==> config.mk <==
export PLATFORM = asap7
export DESIGN_NAME = avalon_pio_input
export DESIGN_NICKNAME = d
export VERILOG_FILES = /design/src/rtl/avalon_pio_input.sv
export SDC_FILE = /design/constraint.sdc
export NUM_CORES = 1
export LEC_CHECK = 0
export BUFFER_PORTS_ARGS = -buffer_cell BUFx2_ASAP7_75t_R
export CAP_MARGIN = 10
export CORE_MARGIN = 1
export CORE_UTILIZATION = 62
export CORNER = WC
export CTS_BUF_LIST = BUFx4_ASAP7_75t_R BUFx8_ASAP7_75t_R
export DETAILED_ROUTE_END_ITERATION = 12
export PLACE_DENSITY = 0.9
export SLEW_MARGIN = 20
export SYNTH_ARGS = -nofsm -noshare
export SYNTH_HDL_FRONTEND = slang
export SYNTH_SLANG_ARGS = --single-unit
==> constraint.sdc <==
# times in ps, capacitances in fF
create_clock -name clk -period 570 [get_ports clk]
set_input_delay 28.5 -clock clk [delete_from_list [all_inputs] [get_ports clk]]
set_output_delay 28.5 -clock clk [all_outputs]
set_load 1 [all_outputs]
==> src/rtl/avalon_pio_input.sv <==
// Avalon-MM PIO input port: synchronizes and debounces WIDTH external pins,
// then exposes the clean value, an edge-capture register and a maskable level irq.
module avalon_pio_input #(
    parameter int WIDTH           = 8,
    parameter int DEBOUNCE_CYCLES = 50000
) (
    input  logic             clk,
    input  logic             reset_n,
    input  logic [1:0]       avs_address,
    input  logic             avs_read,
    input  logic             avs_write,
    input  logic [31:0]      avs_writedata,
    output logic [31:0]      avs_readdata,
    input  logic [WIDTH-1:0] pio_in,
    output logic             irq
);

    localparam int               CNT_W    = $clog2(DEBOUNCE_CYCLES) + 1;
    localparam logic [CNT_W-1:0] CNT_LAST = CNT_W'(DEBOUNCE_CYCLES - 1);
    localparam logic [CNT_W-1:0] CNT_ONE  = CNT_W'(1);

    localparam logic [1:0] ADDR_DATA        = 2'd0;
    localparam logic [1:0] ADDR_IRQ_MASK    = 2'd1;
    localparam logic [1:0] ADDR_EDGE_CAPT   = 2'd2;
    localparam logic [1:0] ADDR_EDGE_SELECT = 2'd3;

    logic [WIDTH-1:0] sync_meta;
    logic [WIDTH-1:0] sync_out;
    logic [WIDTH-1:0] debounced;
    logic [WIDTH-1:0] debounced_d;
    logic [WIDTH-1:0] deb_next;
    logic [CNT_W-1:0] deb_cnt  [WIDTH];
    logic [CNT_W-1:0] cnt_next [WIDTH];

    logic [WIDTH-1:0] irq_mask;
    logic [WIDTH-1:0] edge_capture;
    logic [WIDTH-1:0] edge_select;
    logic [WIDTH-1:0] edge_set;
    logic [WIDTH-1:0] w1c_clear;
    logic [WIDTH-1:0] wr_bits;
    logic [31:0]      read_value;

    logic wr_mask;
    logic wr_capture;
    logic wr_select;

    // Upper writedata bits beyond WIDTH are deliberately ignored.
    logic unused_wdata;
    assign unused_wdata = ^avs_writedata;

    assign wr_bits    = avs_writedata[WIDTH-1:0];
    assign wr_mask    = avs_write && (avs_address == ADDR_IRQ_MASK);
    assign wr_capture = avs_write && (avs_address == ADDR_EDGE_CAPT);
    assign wr_select  = avs_write && (avs_address == ADDR_EDGE_SELECT);

    always_ff @(posedge clk or negedge reset_n) begin
        if (!reset_n) begin
            sync_meta <= '0;
            sync_out  <= '0;
        end else begin
            sync_meta <= pio_in;
            sync_out  <= sync_meta;
        end
    end

    // A bit flips only once its counter has seen DEBOUNCE_CYCLES mismatches in a row.
    always_comb begin
        deb_next = debounced;
        for (int i = 0; i < WIDTH; i++) begin
            cnt_next[i] = '0;
            if (sync_out[i] != debounced[i]) begin
                if (deb_cnt[i] == CNT_LAST) begin
                    deb_next[i] = sync_out[i];
                end else begin
                    cnt_next[i] = deb_cnt[i] + CNT_ONE;
                end
            end
        end
    end

    always_ff @(posedge clk or negedge reset_n) begin
        if (!reset_n) begin
            debounced   <= '0;
            debounced_d <= '0;
            for (int i = 0; i < WIDTH; i++) begin
                deb_cnt[i] <= '0;
            end
        end else begin
            debounced   <= deb_next;
            debounced_d <= debounced;
            for (int i = 0; i < WIDTH; i++) begin
                deb_cnt[i] <= cnt_next[i];
            end
        end
    end

    // EDGE_SELECT bit 0 picks rising edges, bit 1 picks falling edges.
    always_comb begin
        edge_set  = (debounced & ~debounced_d & ~edge_select) |
                    (~debounced & debounced_d & edge_select);
        w1c_clear = wr_capture ? wr_bits : '0;
    end

    always_ff @(posedge clk or negedge reset_n) begin
        if (!reset_n) begin
            irq_mask     <= '0;
            edge_select  <= '0;
            edge_capture <= '0;
            irq          <= 1'b0;
        end else begin
            if (wr_mask) begin
                irq_mask <= wr_bits;
            end
            if (wr_select) begin
                edge_select <= wr_bits;
            end
            edge_capture <= (edge_capture & ~w1c_clear) | edge_set;
            irq          <= |(edge_capture & irq_mask);
        end
    end

    always_comb begin
        read_value = '0;
        case (avs_address)
            ADDR_DATA:        read_value = 32'(debounced);
            ADDR_IRQ_MASK:    read_value = 32'(irq_mask);
            ADDR_EDGE_CAPT:   read_value = 32'(edge_capture);
            ADDR_EDGE_SELECT: read_value = 32'(edge_select);
            default:          read_value = '0;
        endcase
    end

    // Registers are sampled before this cycle's writes land, so reads see old contents.
    always_ff @(posedge clk or negedge reset_n) begin
        if (!reset_n) begin
            avs_readdata <= '0;
        end else if (avs_read) begin
            avs_readdata <= read_value;
        end
    end

endmodule

Word-level counts from Yosys, hierarchy flattened
Cells that the tools add are included.
{"block": "word_totals", "regBits": 225, "output_inout_bits": 33}
{"block": "classes", "n_addsub": 8, "n_eq_ne": 19, "mux": 18, "bitwise": 12, "reduce_logical": 13}
{"op": "17-bit two-way mux", "count": 16}
{"op": "17-bit by 1-bit adder with 17-bit output, second input constant", "count": 8}
{"op": "17-bit by 16-bit equality test with 1-bit output, second input constant", "count": 8}
{"op": "32-bit case mux with 4 select lines", "count": 1}
{"op": "8-bit bitwise AND", "count": 6}
{"op": "8-bit inverter", "count": 4}
{"op": "8-bit bitwise OR", "count": 2}
{"op": "2-bit AND reduction", "count": 8}
{"op": "8-bit two-way mux", "count": 1}
{"op": "1-bit inequality test", "count": 8}
{"op": "8-bit OR reduction", "count": 1}
{"op": "2-bit equality test, second input constant", "count": 2}
{"op": "1-bit logical AND", "count": 3}
{"op": "2-bit by 1-bit equality test with 1-bit output, second input constant", "count": 1}
{"op": "2-bit zero test", "count": 1}

Depth between registers and ports, before layout
Gate-level depths: netlist of the first run.
{"block": "logic_depth", "depth_word": 6, "mapped_depth": 7, "depth_no_buf": 4}

Worst setup path after synthesis of the first run
OpenSTA, ideal clock, no wires.
{"block": "synth_path", "path_kind": "register -> register", "from": "reg deb_cnt[51] in the netlist's numbering", "to": "reg deb_cnt[66] in the netlist's numbering", "setup_time_ps": 32.4, "arrival_time_ps": 416.4, "setup_slack_ps": 121.2, "stages_incl_launch_ff": 8, "synth_period_minus_slack_ps": 448.8, "path_cell_list": "DFFASRHQNx1 -> OR5x1 -> BUFx3 -> OR5x1 -> BUFx6f -> OAI21x1 -> OA211x2 -> BUFx6f"}
{"element": "start, declared", "line": "32", "source": "logic [CNT_W-1:0] deb_cnt [WIDTH];"}
{"element": "start signal, assigned by index", "line": "92", "source": "deb_cnt[i] <= cnt_next[i];"}

==> flow_metrics.tcl, run 1 <==
set metrics [dict create \
    status "completed" \
    coreArea_sq_um 238 \
    cpMostUsedCell "OR5x1" \
    startpoint "deb_cnt[51]$_DFF_PN0_" \
    netlist-cell-type-count 33 \
    htree_levels 1 \
    synth_area_leader_cell "DFFASRHQNx1" \
    fin_crit_sh_pct 82.0 \
    grtUsageTotal_pct 9.93 \
    syn_inst 943 \
    finalSetupTns_ps 0 \
    layout_min_cycle_time_ps 467 \
    crit_path_cell_trace "OR5x1, OR5x1, OAI21x1, AND3x2" \
    antenna_left 0 \
    peakVddDrop_uv 2430 \
    viasPerCell 7.20 \
    io_buffers 30 \
    synth_top_area_share_pct 51.1 \
    rows 57 \
    setup_viol_count_final 0 \
    hold_viol 0 \
    fin_nets 1293 \
    crit_required_ps 674 \
    crit_path_top_delay_cell "OR5x1" \
    root_buffer "BUFx4" \
    max_slew_margin_pct 33.1 \
    crit_family "simple AND/OR/NAND/NOR gates" \
    clk_path_buf_depth 3 \
    initial_core_util_pct 62.7 \
    grt_setup_unrepaired "false" \
    cts.sinks 201 \
    hold_path_class "input pin to async pin" \
    grt_max_degree 77 \
    total_power_mw 0.583 \
    seq_area_frac_synth_pct 51.1 \
    power_frac_clock_pct 48.4 \
    drc 0 \
    drv_cap 0 \
    slew_violations 0 \
    synthTopCellsByCount "DFFASRHQNx1, NAND2x1, AND3x1" \
    synth-seq-cells 201 \
    cp.arrival_ps 571 \
    cts_tree "done" \
    cts_buffers 25 \
    r2r-start "deb_cnt[51]$_DFF_PN0_" \
    drt-wirelength-per-cell_microns 1.83 \
    p_seq_share_pct 39.7 \
    drt-initial-drc-count 300 \
    synth_area_sq_um 149 \
    skew_ps 10.8 \
    synth-main-ff-cell "DFFASRHQNx1" \
    n_antenna_cell 0 \
    grt-ovfl-total 0 \
    internal_power_mw 0.419 \
    syn_to_final_growth_pct 15.9 \
    clkTransAtPathRegs_ps 24 \
    path_class "flop to flop" \
    die_y_microns 17.5 \
    vias 9925 \
    dp.final_hpwl_mm 1.69 \
    ys_top_cells_by_area "DFFASRHQNx1, NAND2x1, AND3x1" \
    p_comb_share_pct 11.9 \
    endpoint "deb_cnt[67]$_DFF_PN0_" \
    tightestPinTransition_ps 214 \
    endpoint_kind "flop" \
    cp.depth 4 \
    grt_pass1_wl_mm 4.18 \
    switching_share_pct 27.8 \
    yosysMostFrequentCell "DFFASRHQNx1" \
    grt_pass1_vias 9057 \
    die_area_sq_um 306 \
    drt_wl_total_mm 2.52 \
    cts_setup_buffers 0 \
    crit_buf_inv 0 \
    fmax_ghz 2.14 \
    power.density_nw_per_um2 3370 \
    worst-path-max-fanout 8 \
    avgSynthCellArea_sq_um 0.158 \
    worstSkewPairLatency_ps 139 \
    reg2reg_slack_ps 103 \
    yosysWarningCount 1 \
    reg2regPathDepth 4 \
    async_reset_ff_share_pct 100 \
    pin_count 79 \
    drive_gt1_share_pct 26.8 \
    cp-start-kind "flop" \
    p_sw_mw 0.162 \
    timing.rr.end "deb_cnt[67]$_DFF_PN0_" \
    gp_congestion 0.570 \
    p_leak_nw 1590 \
    fp.dieW_microns 17.5 \
    firstDrtPassIters 4 \
    slowest_delay_ps 123 \
]
## metrics by stage
stage | hold slack (ps) | util (%) | setup slack (ps) | std cells | area (sq um)
floorplan | 0.252 | - | 121 | 1166 | 159
global placement | 35.2 | 67.1 | 116 | 1247 | 160
detailed placement | 35.4 | 67.1 | 114 | 1247 | 160
CTS | 2.55 | 72.7 | 107 | 1379 | 173
global route | 1.14 | 72.7 | 92.0 | 1379 | 173
finish | 5.11 | 72.7 | 103 | 1379 | 173
## registers in the layout, indices dropped and copies added, names as in the netlist
register and count:
sync_meta 8, edge_capture 8, sync_out 8, deb_cnt 136, irq_mask 8, irq 1, edge_select 8, avs_readdata 8
debounced 8, debounced_d 8
## cells in the final DEF, fill, tap and decap left out, types with 15 or more instances in the layout
| master | n |
|---|---|
| AO21x1 | 21 |
| AND2x2 | 51 |
| AND3x1 | 67 |
| OR4x1 | 51 |
| NAND2x1 | 68 |
| BUFx2 | 117 |
| BUFx8 | 34 |
| TIELOx1 | 24 |
| NOR2x1 | 33 |
| AND4x1 | 30 |
| OAI21x1 | 41 |
| OR3x1 | 56 |
| AOI21x1 | 19 |
| XOR2x2 | 22 |
| TIEHIx1 | 201 |
| OR5x1 | 15 |
| OA211x2 | 16 |
| INVx1 | 66 |
| OR2x2 | 22 |
| DFFASRHQNx1 | 201 |
| OA21x2 | 30 |
## power by group through the flow
stage	Clock (mW)	Combinational, mW	Sequential [mW]
6_report	0.282	0.0694	0.231
5_1_grt	0.295	0.0734	0.232
4_1_cts	0.284	0.0682	0.231
3_5_place_dp	0	0.0580	0.235
3_3_place_gp	0	0.0571	0.235
2_1_floorplan	0	0.0462	0.233
## routing by layer
layer | part of all wire [%] | routed length [microns] | GRT usage (%)
M7 | 0 | 0 | 0
M5 | 2.6 | 66 | 1.79
M3 | 53 | 1330 | 21.3
M4 | 10 | 258 | 1.95
M6 | 0 | 0 | 0
M2 | 34 | 859 | 23.6
## cell families (layout without fill, tap and decap cells)
logic type | Yosys count | count (layout) | share of synthesized area, %
xor gates and xnor gates | 31 | 31 | 3.34
DFF | 201 | 201 | 51.1
other | 2 | 225 | 0.0587
AOI/OAI and AO/OA | 165 | 165 | 14.0
buffers and inverters | 133 | 232 | 5.43
and+or+nand+nor | 411 | 411 | 26.0
## worst min path at each step
stage	start	endpoint	slack (ps)	depth (start not counted)
4_1_cts	avs_address[0]	avs_readdata[5]$_DFFE_PN0P_	3	5
3_3_place_gp	pio_in[4]	sync_meta[4]$_DFF_PN0_	35	1
5_1_grt	avs_address[0]	avs_readdata[5]$_DFFE_PN0P_	1	5
2_1_floorplan	reset_n	avs_readdata[0]$_DFFE_PN0P_	0.3	0
6_report	reset_n	deb_cnt[131]$_DFF_PN0_	5	5
3_5_place_dp	pio_in[3]	sync_meta[3]$_DFF_PN0_	35	1
## final cells by class
class / instances / area (sq um)
repair buffers: 121 / 9.14
clock inverters: 5 / 0.306
inverters: 66 / 2.89
flip-flops and latches: 201 / 76.2
fillers: 1059 / 64.9
clock buffers: 40 / 6.42
tie cells: 225 / 9.84
multi-input cells: 607 / 64.6
well taps: 114 / 3.32
## worst register-to-register path, stage delays in order (launching register included)
cell         delay (ps)
DFFASRHQNx1         116
OR5x1               114
OR5x1               124
OAI21x1              33
AND3x2               46
## repair_timing
action                                  4_1_cts  5_1_grt
endpoints found under the setup margin        0        0
endpoints found under the hold margin       102        0
hold buffers                                 87        0
Power figures use the tool's default switching activity.
==> inputs of run 2 (changes only) <==
ABC_AREA = 1   (was unset)
CORE_UTILIZATION = 57   (was 62)
PLACE_DENSITY = 0.87   (was 0.9)
clock period = 400 ps   (was 570 ps; I/O delays follow)
==> flow_metrics.tcl, run 2 <==
set metrics [dict create \
    status "completed" \
    multi_input_area_sq_um 83.8 \
    whs_ps 11.5 \
    p_leak_nw 1800 \
    synth-seq-cells 201 \
    grt_pass1_vias 10545 \
    grt-ovfl-total 0 \
    grt_setup_unrepaired "false" \
    drc 0 \
    ys_top_cells_by_area "DFFASRHQNx1, NOR2x1, NAND2x1" \
    worst-path-max-fanout 7 \
    clkTransAtPathRegs_ps 23 \
    cp.arrival_ps 484 \
    viasPerCell 6.35 \
    drt-initial-drc-count 264 \
    synth_area_leader_cell "DFFASRHQNx1" \
    regArea_sq_um 76.2 \
    syn_inst 1231 \
    setup_viol_count_final 0 \
    largest_reg_flops 136 \
    cp-start-kind "flop" \
    yosysWarningCount 1 \
    tightestPinTransition_ps 148 \
    mostFrequentLayoutCells "NOR2x1, DFFASRHQNx1, TIEHIx1, INVx1, NAND2x1" \
    pin_count 79 \
    hold_path_class "input pin to flop" \
    synthTopCellsByCount "NOR2x1, DFFASRHQNx1, INVx1" \
    drive_gt1_share_pct 21.1 \
    drt-wirelength-per-cell_microns 1.63 \
    drv_cap 0 \
    netlist-cell-type-count 34 \
    fmax_ghz 2.62 \
    crit_required_ps 501 \
    initial_core_util_pct 58.3 \
    antenna_left 0 \
    top_register "deb_cnt" \
    avgSynthCellArea_sq_um 0.139 \
    vias 11021 \
    reg2reg_slack_ps 18 \
    layout_min_cycle_time_ps 382 \
    fin_nets 1642 \
    cts_buffers 25 \
    grtUsageTotal_pct 9.46 \
    die_y_microns 19.3 \
    slew_violations 0 \
    skew_ps 9.75 \
    grt_max_degree 52 \
    seq_area_frac_synth_pct 44.5 \
    dp.final_hpwl_mm 2.07 \
    finalSetupTns_ps 0 \
    die_area_sq_um 374 \
    path_class "flop to flop" \
    root_buffer "BUFx4" \
    coreArea_sq_um 294 \
    clk_path_buf_depth 3 \
    async_reset_ff_share_pct 100 \
    max_slew_margin_pct 53.7 \
    crit_path_cell_trace "NOR2x2, NAND2x2, NOR2x1, NAND2x1, OAI21x1, AOI21x1" \
    worstSkewPairLatency_ps 139 \
    firstDrtPassIters 4 \
    io_buffers 30 \
    syn_to_final_growth_pct 16.4 \
    gp_congestion 0.565 \
    synth_area_sq_um 171 \
    grt_pass1_wl_mm 4.78 \
    peakVddDrop_uv 2130 \
    slowest_delay_ps 115 \
    fin_crit_sh_pct 95.6 \
    synth-main-ff-cell "DFFASRHQNx1" \
    fp.dieW_microns 19.3 \
    hold_viol 0 \
    n_antenna_cell 0 \
    drt_wl_total_mm 2.84 \
    cts_tree "done" \
    endpoint_kind "flop" \
    num-fill-cells 1459 \
    crit_path_top_delay_cell "DFFASRHQNx1" \
    yosysMostFrequentCell "NOR2x1" \
    final_common_cell "NOR2x1" \
    synth_top_area_share_pct 44.5 \
    rows 63 \
    power.density_nw_per_um2 4210 \
    htree_levels 1 \
    cts.sinks 201 \
]
[run 2: cell count changes in the layout (fill, tap and decap cells not counted), sizes merged, moves of 31 or more]
cell	change
NOR2	+196
INV	+109
NAND2	+106
OR3	-50
OR4	-46
AO21	+34
BUF	+33
AOI21	+31
[run 2: path summary, 6_finish.rpt]
kind                                   startpoint                          to  cells past startpoint
max                          deb_cnt[0]$_DFF_PN0_       deb_cnt[15]$_DFF_PN0_                      6
min                                     pio_in[0]      sync_meta[0]$_DFF_PN0_                      6
max reg2reg                  deb_cnt[0]$_DFF_PN0_       deb_cnt[15]$_DFF_PN0_                      6
min reg2reg                sync_meta[2]$_DFF_PN0_       sync_out[2]$_DFF_PN0_                      1
max in group asynchronous                 reset_n       deb_cnt[94]$_DFF_PN0_                      7
min in group asynchronous                 reset_n  edge_select[5]$_DFFE_PN0P_                      6
[run 2: timing repair]
item / in CTS / in global routing
setup buffers: 0 / 3
hold buffers: 94 / 2
setup endpoints to repair: 0 / 1
hold endpoints to repair: 241 / 26
[run 2: metal layers]
| layer | share of wire (%) | wire length (microns) | global-route usage [%] | up-vias |
|---|---|---|---|---|
| M5 | 2.3 | 64 | 1.51 | 0 |
| M4 | 9.1 | 257 | 1.76 | 66 |
| M2 | 36 | 1010 | 21.8 | 6073 |
| M1 | - | - | - | 4342 |
| M6 | 0 | 0 | 0 | 0 |
| M7 | 0 | 0 | 0 | - |
| M3 | 53 | 1500 | 20.9 | 540 |
[run 2: power breakdown]
group / switching, mW / internal (mW)
Sequential: 0.0177 / 0.317
Combinational: 0.0674 / 0.0514
Clock: 0.157 / 0.226
Total: 0.243 / 0.595
[run 2: final cells by class]
cell class              instances  area share (%)
multi-input cells             810            42.0
flip-flops and latches        201            38.2
repair buffers                156            5.89
tie cells                     225            4.94
inverters                     177            3.98
clock buffers                  38            3.04
well taps                     126            1.84
clock inverters                 3          0.0878
[run 2: logic make-up after synthesis]
group           after synthesis  synth area share (%)
compound gates              216                  14.0
buf+inv                     218                  6.59
other cells                   2                0.0511
simple gates                562                  31.9
xor+xnor                     32                  3.00
flops                       201                  44.5
[run 2: worst max-delay path, delay by kind of cell, from the launching register on]
| kind | cells | cell delay [ps] |
|---|---|---|
| simple gates | 4 | 146 |
| flops | 1 | 115 |
| compound gates | 2 | 80 |
[run 2: through the flow]
step | power, mW | util, % | instance area, sq um | setup slack (ps) | instances
after global placement | 0.442 | 63.2 | 186 | 25.7 | 1596
after global routing | 0.869 | 67.8 | 199 | 6.56 | 1736
after CTS | 0.841 | 67.7 | 199 | 15.4 | 1731
after floorplan | 0.420 | - | 181 | 37.6 | 1454
final | 0.839 | 67.8 | 199 | 17.7 | 1736
after detailed placement | 0.444 | 63.2 | 186 | 19.8 | 1596
==> inputs of run 3 (changes only) <==
CORE_UTILIZATION = 63   (was 57)
PLACE_DENSITY = 0.91   (was 0.87)
clock period = 420 ps   (was 400 ps; I/O delays follow)
==> flow_metrics.tcl, run 3 (synthesis results as in run 2) <==
set metrics [dict create \
    final_common_cell "NOR2x1" \
    largest_reg_flops 136 \
    die_y_microns 18.5 \
    max_slew_margin_pct 42.2 \
    use_m2_pct 24.1 \
    grt_most_used_layer "M2" \
    vias 11166 \
    place_ws_ps 37.7 \
    mostFrequentLayoutCells "NOR2x1, DFFASRHQNx1, TIEHIx1, INVx1, NAND2x1" \
    violations "hold timing" \
    tightestPinTransition_ps 185 \
    drt-wirelength-per-cell_microns 1.66 \
    clk_path_buf_depth 3 \
    htree_levels 1 \
    m4_usage_pct 1.70 \
    root_buffer "BUFx4" \
    die_area_sq_um 342 \
    wl_m4_microns 253 \
    coreArea_sq_um 266 \
    cp-start-kind "flop" \
    crit_buf_inv 1 \
    path_class "flop to flop" \
    power.density_nw_per_um2 4120 \
    dp.final_hpwl_mm 2.03 \
    endpoint_kind "flop" \
    reg2regPathDepth 7 \
    cp.arrival_ps 500 \
    n_antenna_cell 0 \
    syn_to_final_growth_pct 15.6 \
    whs_ps -1.85 \
    worstSkewPairLatency_ps 143 \
    drt-initial-drc-count 212 \
    timing.rr.end "deb_cnt[29]$_DFF_PN0_" \
    cts.sinks 201 \
    antenna_left 0 \
    cts_buffers 26 \
    slowest_delay_ps 113 \
    grt_setup_unrepaired "false" \
    fp.dieW_microns 18.5 \
    m3_usage_pct 22.3 \
    peakVddDrop_uv 2980 \
    io_buffers 30 \
    grt_pass1_vias 10590 \
    layout_min_cycle_time_ps 389 \
    cts_tree "done" \
    pin_count 79 \
    cts_setup_buffers 0 \
    skew_ps 11.1 \
    grt_max_degree 87 \
    p_leak_nw 1770 \
    reg2reg_slack_ps 31 \
    drc 0 \
    gp_congestion 0.561 \
    fmax_ghz 2.57 \
    finalSetupTns_ps 0 \
    drive_gt1_share_pct 20.3 \
    dr_wl_m3_mm 1.51 \
    drt-m2-wl_mm 1.00 \
    crit_path_top_delay_cell "DFFASRHQNx1" \
    slew_violations 0 \
    endpoint "deb_cnt[29]$_DFF_PN0_" \
    viasPerCell 6.51 \
    startpoint "deb_cnt[17]$_DFF_PN0_" \
    r2r-start "deb_cnt[17]$_DFF_PN0_" \
    drv_cap 0 \
    firstDrtPassIters 4 \
    rows 60 \
    hold_path_class "input pin to async pin" \
    crit_required_ps 531 \
    initial_core_util_pct 64.4 \
    setup_ws_ps 31.1 \
    worst-path-max-fanout 9 \
    top_register "deb_cnt" \
    cp.depth 7 \
    crit_path_cell_trace "NOR2x2, NAND2x2, NOR2x2, NAND2x2, INVx1, NAND2x1, AND2x4" \
    drt_wl_total_mm 2.85 \
    status "complete, but fails checks" \
    total_power_mw 0.816 \
    fin_crit_sh_pct 92.6 \
    grtUsageTotal_pct 10.3 \
    clkTransAtPathRegs_ps 24 \
    grt_pass1_wl_mm 4.83 \
    crit_family "simple AND/OR/NAND/NOR gates" \
    grt-ovfl-total 0 \
    fin_nets 1621 \
    setup_viol_count_final 0 \
    hold_viol 7 \
]
[run 3: how the worst min path moves through the flow]
| stage | startpoint | to | slack, ps | cells past startpoint |
|---|---|---|---|---|
| after floorplan | reset_n | avs_readdata[0]$_DFFE_PN0P_ | -7 | 0 |
| after global placement | pio_in[5] | sync_meta[5]$_DFF_PN0_ | 28 | 1 |
| after detailed placement | pio_in[2] | sync_meta[2]$_DFF_PN0_ | 28 | 1 |
| after CTS | reset_n | deb_cnt[99]$_DFF_PN0_ | 1 | 5 |
| after global routing | pio_in[6] | sync_meta[6]$_DFF_PN0_ | 0.3 | 6 |
| final | reset_n | deb_cnt[99]$_DFF_PN0_ | -2 | 5 |
[run 3: repair_timing]
action                     CTS  global route
hold buffers                93             0
setup endpoints to repair    0             0
hold endpoints to repair   137             0
[run 3: metal layers]
metal | share of wire [%] | vias up
M1 | - | 4305
M2 | 35 | 6174
M3 | 53 | 608
M4 | 8.9 | 79
M5 | 2.7 | 0
M6 | 0 | 0
M7 | 0 | -
[run 3: per-stage QoR]
step                instance area (sq um)  utilization [%]  std cells
detailed placement                    185             69.4       1574
floorplan                             181                -       1454
global route                          198             74.5       1714
finish                                198             74.5       1714
global placement                      185             69.4       1574
CTS                                   198             74.5       1714
[run 3: tightest hold or removal path, stage by stage]
cell	delay, ps
BUFx2	19
BUFx2	22
BUFx2	23
BUFx8	29
BUFx8	72
[run 3: power by group]
group	internal (mW)	leakage [nW]	switching, mW	total (mW)
clock	0.225	121	0.157	0.382
sequential	0.302	402	0.0175	0.320
combinational	0.0485	1250	0.0641	0.114
total	0.575	1770	0.239	0.816
[run 3: cell type report]
cell class | count | area (sq um)
tap | 120 | 3.50
multi-input combinational | 810 | 83.8
tie | 225 | 9.84
sequential | 201 | 76.2
inverter | 177 | 7.93
clock buffer | 41 | 6.30
timing repair buffer | 134 | 10.2
fill | 1267 | 67.8
clock inverter | 6 | 0.394
